File: config.mk
export PLATFORM = asap7
export DESIGN_NAME = boa_extmem_sram_wide_flat
export DESIGN_NICKNAME = d
export VERILOG_FILES = /design/src/rtl/boa_extmem_pkg.sv /design/src/rtl/boa_mem_bus.sv /design/src/rtl/boa_extmem_waitctr.sv /design/src/rtl/boa_extmem_sram_wide.sv /design/src/flat_wrapper.sv
export SDC_FILE = /design/constraint.sdc
export NUM_CORES = 1
export LEC_CHECK = 0
export ABC_AREA = 1
export BUFFER_PORTS_ARGS = -buffer_cell BUFx2_ASAP7_75t_R
export CORE_MARGIN = 1
export CORE_UTILIZATION = 45
export CORNER = BC
export CTS_CLUSTER_DIAMETER = 40
export DETAILED_ROUTE_END_ITERATION = 10
export PLACE_DENSITY = 0.72
export SETUP_SLACK_MARGIN = 40.0
export SYNTH_ARGS = -nofsm -noshare
export SYNTH_HDL_FRONTEND = slang
export SYNTH_SLANG_ARGS = --single-unit
File: constraint.sdc
# times in ps, capacitances in fF
create_clock -name clk -period 740 [get_ports clk]
set_clock_uncertainty 5 [all_clocks]
set_input_delay 74 -clock clk [delete_from_list [all_inputs] [get_ports clk]]
set_output_delay 74 -clock clk [all_outputs]
set_load 2 [all_outputs]
File: src/rtl/boa_extmem_pkg.sv
// boa_extmem_pkg: state type and beat helpers shared by the wide external SRAM bridge
package boa_extmem_pkg;
  typedef enum logic [1:0] {IDLE, BEAT, DONE} state_t;
  // One bit per external beat, set when that beat's strobe slice has any byte enabled
  function automatic logic [3:0] slice_mask(input logic [3:0] we, input int bpb);
    slice_mask = '0;
    for (int i = 0; i < 4; i++)
      if (i < 4 / bpb) slice_mask[i] = |(we & 4'(((1 << bpb) - 1) << (i * bpb)));
  endfunction
  function automatic logic [2:0] beat_count(input logic [3:0] we, input int bpb);
    logic [3:0] m;
    m = slice_mask(we, bpb);
    beat_count = 3'(m[0]) + 3'(m[1]) + 3'(m[2]) + 3'(m[3]);
  endfunction
  function automatic logic [1:0] first_beat(input logic [3:0] m);
    first_beat = 2'd0;
    for (int i = 3; i >= 0; i--) if (m[i]) first_beat = 2'(i);
  endfunction
endpackage

File: src/rtl/boa_mem_bus.sv
// boa_mem_bus: 32-bit word memory bus between a master and a RAM-side slave
interface boa_mem_bus;
  logic        re;
  logic [3:0]  we;
  logic [31:0] addr;
  logic [31:0] wdata;
  logic        ready;
  logic [31:0] rdata;
  modport ram (input re, we, addr, wdata, output ready, rdata);
  modport cpu (output re, we, addr, wdata, input ready, rdata);
endinterface

File: src/rtl/boa_extmem_waitctr.sv
// boa_extmem_waitctr: wait-state down-counter; zero marks the final cycle of a beat
module boa_extmem_waitctr #(
  parameter int w = 3
) (
  input  logic         clk,
  input  logic         rst_n,
  input  logic         load,
  input  logic [w-1:0] val,
  input  logic         tick,
  output logic         zero
);
  logic [w-1:0] cnt;
  always_ff @(posedge clk or negedge rst_n) begin
    if (!rst_n) cnt <= '0;
    else if (load) cnt <= val;
    else if (tick && !zero) cnt <= cnt - w'(1);
  end
  assign zero = cnt == '0;
endmodule

File: src/rtl/boa_extmem_sram_wide.sv
// boa_extmem_sram_wide: splits 32-bit bus words into little-endian beats on a narrow external SRAM
module boa_extmem_sram_wide
  import boa_extmem_pkg::*;
#(
  parameter int alen        = 16,
  parameter int dwidth      = 8,
  parameter int wait_states = 0
) (
  input  logic                clk,
  input  logic                rst_n,
  boa_mem_bus.ram             bus,
  output logic                xm_re,
  output logic                xm_we,
  output logic [alen-1:0]     xm_addr,
  output logic [dwidth/8-1:0] xm_be,
  output logic [dwidth-1:0]   xm_wdata,
  input  logic [dwidth-1:0]   xm_rdata
);
  localparam int bpb = dwidth / 8;
  localparam int kb  = 2 - $clog2(bpb);
  if (!(dwidth == 8 || dwidth == 16 || dwidth == 32)) begin : g_bad_dwidth
    $error("boa_extmem_sram_wide: dwidth must be 8, 16 or 32");
  end
  if (wait_states < 0 || wait_states > 7) begin : g_bad_ws
    $error("boa_extmem_sram_wide: wait_states must be 0..7");
  end
  state_t      state;
  logic [1:0]  k, sk;
  logic [3:0]  pend, smask, swe, we_l;
  logic [2:0]  left;
  logic        is_wr, swr, zero, start, beat_end, last, load, tick, unused_addr;
  logic [31:0] addr_l, wd_l, saddr, swd, rbuf, rnext, rdata;
  assign start    = state == IDLE && (|bus.we || bus.re);
  assign beat_end = state == BEAT && zero;
  assign last     = left == 3'd1;
  assign load     = start || (beat_end && !last);
  assign tick     = state == BEAT && !zero;
  // In IDLE the next beat comes straight off the bus; afterwards from the latched request
  assign swr   = state == IDLE ? |bus.we : is_wr;
  assign swe   = state == IDLE ? (|bus.we ? bus.we : 4'hf) : we_l;
  assign saddr = state == IDLE ? bus.addr : addr_l;
  assign swd   = state == IDLE ? bus.wdata : wd_l;
  assign smask = slice_mask(swe, bpb);
  assign sk    = state == IDLE ? first_beat(smask) : first_beat(pend);
  assign unused_addr = ^saddr[1:0];
  always_comb begin
    rnext = rbuf;
    rnext[int'(k) * dwidth +: dwidth] = xm_rdata;
  end
  boa_extmem_waitctr #(.w(3)) u_waitctr (
    .clk  (clk),
    .rst_n(rst_n),
    .load (load),
    .val  (3'(wait_states)),
    .tick (tick),
    .zero (zero)
  );
  always_ff @(posedge clk or negedge rst_n) begin
    if (!rst_n) begin
      state    <= IDLE;
      k        <= '0;
      pend     <= '0;
      left     <= '0;
      is_wr    <= 1'b0;
      addr_l   <= '0;
      we_l     <= '0;
      wd_l     <= '0;
      rbuf     <= '0;
      rdata    <= '0;
      xm_re    <= 1'b0;
      xm_we    <= 1'b0;
      xm_addr  <= '0;
      xm_be    <= '0;
      xm_wdata <= '0;
    end else if (load) begin
      state    <= BEAT;
      k        <= sk;
      pend     <= (start ? smask : pend) & ~(4'd1 << sk);
      left     <= start ? beat_count(swe, bpb) : left - 3'd1;
      is_wr    <= swr;
      addr_l   <= saddr;
      we_l     <= swe;
      wd_l     <= swd;
      xm_re    <= !swr;
      xm_we    <= swr;
      xm_addr  <= (alen'(saddr[31:2]) << kb) | alen'(sk);
      xm_be    <= swe[int'(sk) * bpb +: bpb];
      xm_wdata <= swd[int'(sk) * dwidth +: dwidth];
      if (beat_end && !is_wr) rbuf <= rnext;
    end else if (beat_end) begin
      state <= DONE;
      xm_re <= 1'b0;
      xm_we <= 1'b0;
      if (!is_wr) begin
        rbuf  <= rnext;
        rdata <= rnext;
      end
    end else if (state == DONE) begin
      state <= IDLE;
    end
  end
  assign bus.ready = state == DONE;
  assign bus.rdata = rdata;
endmodule

File: src/flat_wrapper.sv
// flat-port wrapper written by rule: the top's interface ports become plain ports
module boa_extmem_sram_wide_flat import boa_extmem_pkg::*;
#(
  parameter int alen        = 16,
  parameter int dwidth      = 8,
  parameter int wait_states = 0
)
  (clk, rst_n, xm_re, xm_we, xm_addr, xm_be, xm_wdata, xm_rdata, bus_re, bus_we, bus_addr, bus_wdata, bus_ready, bus_rdata);
  boa_mem_bus bus_i ();
  input  logic clk;
  input  logic rst_n;
  output logic xm_re;
  output logic xm_we;
  output logic [alen-1:0] xm_addr;
  output logic [dwidth/8-1:0] xm_be;
  output logic [dwidth-1:0] xm_wdata;
  input  logic [dwidth-1:0] xm_rdata;
  input wire logic [$bits(bus_i.re)-1:0] bus_re;
  input wire logic [$bits(bus_i.we)-1:0] bus_we;
  input wire logic [$bits(bus_i.addr)-1:0] bus_addr;
  input wire logic [$bits(bus_i.wdata)-1:0] bus_wdata;
  output wire logic [$bits(bus_i.ready)-1:0] bus_ready;
  output wire logic [$bits(bus_i.rdata)-1:0] bus_rdata;
  assign bus_i.re = bus_re;
  assign bus_i.we = bus_we;
  assign bus_i.addr = bus_addr;
  assign bus_i.wdata = bus_wdata;
  assign bus_ready = bus_i.ready;
  assign bus_rdata = bus_i.rdata;
  boa_extmem_sram_wide #(.alen(alen), .dwidth(dwidth), .wait_states(wait_states)) u_core (.clk(clk), .rst_n(rst_n), .bus(bus_i), .xm_re(xm_re), .xm_we(xm_we), .xm_addr(xm_addr), .xm_be(xm_be), .xm_wdata(xm_wdata), .xm_rdata(xm_rdata));
endmodule
==> results of run 1 <==
## state kept, by name (all words and copies together), names as in the netlist, 2 cells and up
signal,flops
u_core.u_waitctr.cnt,3
u_core.rbuf,32
u_core.wd_l,32
u_core.left,3
u_core.addr_l,14
u_core.we_l,4
u_core.state,2
u_core.pend,3
u_core.xm_wdata,8
u_core.bus.rdata,32
## per-stage QoR
stage	cell area (um2)	hold slack (ps)	instances
after global routing	129	15.2	1159
after detailed placement	123	40.5	1126
after global placement	123	39.9	1126
after floorplan	115	37.7	935
final	129	17.8	1159
after CTS	128	16.3	1158
## cell families (layout without fill, tap and decap cells)
logic type | count (synthesis) | in the layout | synth area share
DFF | 139 | 139 | 0.485
AOI/OAI and AO/OA | 254 | 254 | 0.223
buffers and inverters | 140 | 250 | 0.0738
adders and majority gates | 1 | 1 | 0.00188
and+or+nand+nor | 260 | 260 | 0.213
other | 1 | 139 | 0.000403
xor gates and xnor gates | 2 | 2 | 0.00295
## layer usage
metal,track usage,wire (um)
M5,0.0263,79
M7,0,0
M6,0,0
M3,0.156,975
M2,0.209,846
M4,0.0257,199
## report_power, final
part           switching, mW  leakage [nW]  internal [mW]
registers              0.100          15.8          0.482
logic                  0.643          36.2          0.534
clock network          0.124          4.70          0.166
## path summary, 6_finish.rpt
kind                                               from                 endpoint  cells past startpoint
min in group asynchronous                         rst_n          u_core.wd_l[13]                      1
worst min-delay path                        bus_addr[3]         u_core.addr_l[3]                      2
worst max-delay path                    u_core.state[0]             u_core.xm_be                     11
max in group asynchronous                         rst_n          u_core.rbuf[22]                      2
worst max register to register          u_core.state[0]             u_core.xm_be                     11
worst min register to register  u_core.u_waitctr.cnt[2]  u_core.u_waitctr.cnt[2]                      2
## Yosys cell counts
master / instances
AO21x1: 171
INVx1: 93
AOI21x1: 20
BUFx6f: 5
OA21x2: 35
BUFx2: 31
AO22x1: 2
NOR2x2: 1
AOI22x1: 2
NAND3x1: 2
BUFx3: 9
NOR2x1: 174
DFFASRHQNx1: 139
OA211x2: 1
INVx2: 1
AND2x4: 1
OR4x1: 2
AND3x1: 7
TIEHIx1: 1
NAND2x1: 44
FAx1: 1
INVx6: 1
AO32x1: 3
XNOR2x2: 2
OAI21x1: 20
AND4x1: 7
AND2x2: 22
## cell type report
cell class / instances / area [um2] / share of cell area
clock buffers: 21 / 4.14 / 0.0322
clock inverters: 11 / 1.01 / 0.00783
flip-flops and latches: 139 / 52.7 / 0.410
well taps: 114 / 3.32 / 0.0259
inverters: 95 / 4.24 / 0.0330
tie cells: 139 / 6.08 / 0.0473
repair buffers: 123 / 9.14 / 0.0711
multi-input cells: 517 / 47.9 / 0.373
## worst register-to-register path, stage by stage (launching register included)
cell         delay [ps]
DFFASRHQNx1          52
AND2x4               41
INVx6                39
AOI21x1              23
AOI21x1              40
BUFx6f               28
AND2x2               27
NOR2x2               68
BUFx6f               72
OAI21x1              27
NOR2x1               12
AOI21x1              10
==> run metrics, run 1 <==
Final WS setup=283 ps; slowest CP cell=NOR2x2; DRC viols=0; total power=2.05 mW; RSZ-0062 raised after global routing=false; Die W=17.5 um; setup bufs post-CTS=0; Tot GR Track Use=0.0843; Worst Setup Start Kind=flop; Synth top area share=0.485; post-place setup slack=260 ps; Final Hold Violating Endpoints=0; IO buf count=120; first-pass GRT wire length=3.36 mm; status=completed; CTS tree=built; Area contributors post-synth=DFFASRHQNx1 49%, NOR2x1 14%, AO21x1 14%; Layout Utilization=0.539; die area=308 um2; setup TNS=0 ps; Critical Path Fanout Max=73; post-route ant nets=0; vias per cell=6.59; area leader, netlist=DFFASRHQNx1; IO Pins=139; filler cell count=1323; PostCTS Resize Cnt=0; Core Rows=57; PwrDens=15900 nW/um2; Cell Chain, Critical Path=AND2x4, INVx6, AOI21x1, AOI21x1, BUFx6f, AND2x2, NOR2x2, BUFx6f, OAI21x1, NOR2x1, AOI21x1; Distinct cells, synth=27; Crit path buffers/inverters=3; final setup violation count=0; most common cell after layout, fill and taps aside=NOR2x1; synthesized area=109 um2; Post-DP HPWL=1.41 mm; synthesized flop and latch total=139; H-tree levels=4; height of the die=17.5 um; clk root buf=BUFx4; Overflow after GRT=0; largest net degree at the start of global routing=81; nets=1112; Worst Path Required=783 ps; CTS sink cnt=139; cts hold-fix bufs=0; antenna diode count=0; Area Growth Syn to Fin=18.3%; CP delay by family, top=simple AND/OR/NAND/NOR gates; Cells after Synth=797; drt initial violations=193; Core Box Area=239 um2; vias=7638; Clock Latency Late Sink=62 ps; period utilisation layout=0.617; fin crit period=457 ps; most frequent CP cell=AOI21x1; yosys warns=1; TritonCTS Buffers=17; 1st-pass router iterations=4; Peak VDD IR=0.00501 V; fraction of layout cells with a size suffix above 1=0.211; RePlAce Congestion=0.533; WS Path Type=flop to flop; routed len/inst=1.81 um; Initial Utilization=0.455; flop-to-flop setup slack=283 ps; clk buf depth=2; Worst Path Arrival=499 ps; fmax=2190 MHz; Crit. End Element=flop; Seq/Total Area, Yosys=0.485; Leak=56.7 nW; final wirelength=2.10 mm; relative slew slack=0.192; total of max-cap violations=0; vias in the first global route=6845; Final Max Tran Viols=0; most frequent cells in the layout=174 x NOR2x1, 171 x AO21x1, 139 x DFFASRHQNx1, 139 x TIEHIx1, 120 x BUFx2; CP peak stage delay=68 ps; worst slew pin tran=259 ps; clock-pin slew on the worst setup and hold paths=13 ps; Avg Cell Area, Syn=0.136 um2; min-delay worst type=primary input to flop
No activity file was read; power rests on OpenSTA's default activity.
==> run 2: changes to the inputs <==
PLACE_DENSITY = 0.75   (was 0.72)
clock period = 370 ps   (was 740 ps; I/O delays follow)
==> run metrics, run 2 (same netlist as run 1, synthesis figures left out) <==
Min Hold Slack=-1.33 ps (-19.2 ps); Core Box Area=239 um2 (unchanged); total of max-cap violations=0 (unchanged); Top Usage Layer GRT=M2; largest registers=u_core.bus.rdata (32), u_core.rbuf (32), u_core.wd_l (32); Layout Utilization=0.563 (+0.0245); PwrDens=30200 nW/um2 (+90%); Tot GR Track Use=0.0841 (-0.000254); most frequent cells in the layout=188 x BUFx2, 174 x NOR2x1, 171 x AO21x1; 1st-pass router iterations=3 (-1); height of the die=17.5 um (unchanged); r2r startpoint=u_core.state[0]; min-delay worst type=primary input to async pin; R2R cell count=11 (unchanged); most common cell after layout, fill and taps aside=BUFx2; Core Rows=57 (unchanged); Worst Path Required=411 ps (-372 ps); CTS sink cnt=139 (unchanged); clk root buf=BUFx4; fmax=3170 MHz (+45%); RSZ-0062 raised after global routing=false; M2 Track Usage GR=0.193 (-0.0162); TritonCTS Buffers=17 (unchanged); WS Path Type=flop to flop; Post-DP Area=124 um2 (+0.90%); Die W=17.5 um (unchanged); IO Pins=139 (unchanged); largest net degree at the start of global routing=65 (-20%); worst slew pin tran=157 ps (-102 ps); Worst Setup SP=u_core.state[0]; RR Endpoint=u_core.xm_wdata[0]; routed len/inst=1.69 um (-6.6%); Leak=60.6 nW (+6.8%); Overflow after GRT=0 (unchanged); vias=7858 (+2.9%); Worst Path Arrival=356 ps (-143 ps); drt initial violations=255 (+32%); failing checks=hold timing; clk buf depth=2 (unchanged); H-tree levels=4 (unchanged); vias in the first global route=7186 (+5.0%); Peak VDD IR=0.0106 V (+110%); status=finished with violations; CTS tree=built; flop-to-flop setup slack=55 ps (-228 ps); DRC viols=0 (unchanged); fin crit period=315 ps (-142 ps); setup TNS=0 ps (unchanged); Critical Path Fanout Max=27 (-63%); fin area=134 um2 (+4.5%); Worst Setup Start Kind=flop; die area=308 um2 (unchanged); IO buf count=120 (unchanged); RePlAce Congestion=0.543 (+1.8%); worst setup path endpoint=u_core.xm_wdata[0]; first-pass GRT wire length=3.39 mm (+0.71%); period utilisation layout=0.851 (+0.234); M4 Use GR=0.0273 (+0.00167); Final Hold Violating Endpoints=1 (+1); Clock Latency Late Sink=65 ps (+2 ps); relative slew slack=0.510 (+0.319); GR Util M3=0.169 (+0.0124); Initial Utilization=0.455 (unchanged); post-route ant nets=0 (unchanged); clock-pin slew on the worst setup and hold paths=13 ps (about the same); Post-DP HPWL=1.43 mm (+1.5%); nets=1190 (+7.0%); final setup violation count=0 (unchanged); Area Growth Syn to Fin=23.7%; antenna diode count=0 (unchanged); Crit. End Element=flop; fraction of layout cells with a size suffix above 1=0.266 (+0.0548); final wirelength=2.09 mm (-0.29%); Final Max Tran Viols=0 (unchanged); vias per cell=6.35 (-3.6%)
-- run 2: worst min-delay path by stage --
| stage | from | end | slack [ps] | cells past startpoint |
|---|---|---|---|---|
| after floorplan | rst_n | u_core.addr_l[10] | 15 | 0 |
| after global placement | u_core.u_waitctr.cnt[2] | u_core.u_waitctr.cnt[2] | 40 | 2 |
| after detailed placement | u_core.left[2] | u_core.left[2] | 40 | 1 |
| after CTS | rst_n | u_core.wd_l[10] | 2 | 2 |
| after global routing | xm_rdata[0] | u_core.bus.rdata[16] | 0.04 | 3 |
| final | rst_n | u_core.wd_l[10] | -1 | 2 |
-- run 2: repair_timing --
action	in CTS	in global routing
setup buffers	0	2
hold endpoints to repair	94	6
gates resized for setup	0	1
hold buffers	61	6
endpoints found under the setup margin	0	25
-- run 2: stage by stage --
stage	cells	total power, mW	setup slack (ps)	hold slack, ps
after floorplan	935	3.21	121	15.1
after global placement	1136	3.45	50.5	40.0
after detailed placement	1136	3.48	50.0	40.4
after CTS	1229	4.06	45.5	2.16
after global routing	1237	4.21	40.3	0.0436
final	1237	4.06	55.0	-1.33
-- run 2: final cells by class --
cell class | count | area, um2
Multi-Input combinational cell | 517 | 47.9
Clock buffer | 21 | 3.92
Fill cell | 1276 | 104
Tie cell | 139 | 6.08
Tap cell | 114 | 3.32
Timing Repair Buffer | 201 | 15.2
Sequential cell | 139 | 52.7
Clock inverter | 11 | 1.02
Inverter | 95 | 4.24
-- run 2: metal layers --
| metal | part of all wire | wire length [um] |
|---|---|---|
| M4 | 0.096 | 202 |
| M5 | 0.035 | 73 |
| M3 | 0.49 | 1040 |
| M7 | 0 | 0 |
| M6 | 0 | 0 |
| M2 | 0.37 | 783 |
-- run 2: critical path, cell delays in order (launching register included) --
cell,delay (ps)
DFFASRHQNx1,52
AND2x6,31
NOR2x1,12
INVx1,9
OAI21x1,17
INVx1,17
NAND2x1,12
OAI21x1,37
OAI21x1,50
OAI21x1,20
NOR2x1,12
AOI21x1,10
-- run 2: power breakdown --
| group | leakage (nW) | internal [mW] | switching [mW] |
|---|---|---|---|
| clock | 4.46 | 0.312 | 0.250 |
| sequential | 15.8 | 0.962 | 0.201 |
| combinational | 40.3 | 1.04 | 1.29 |
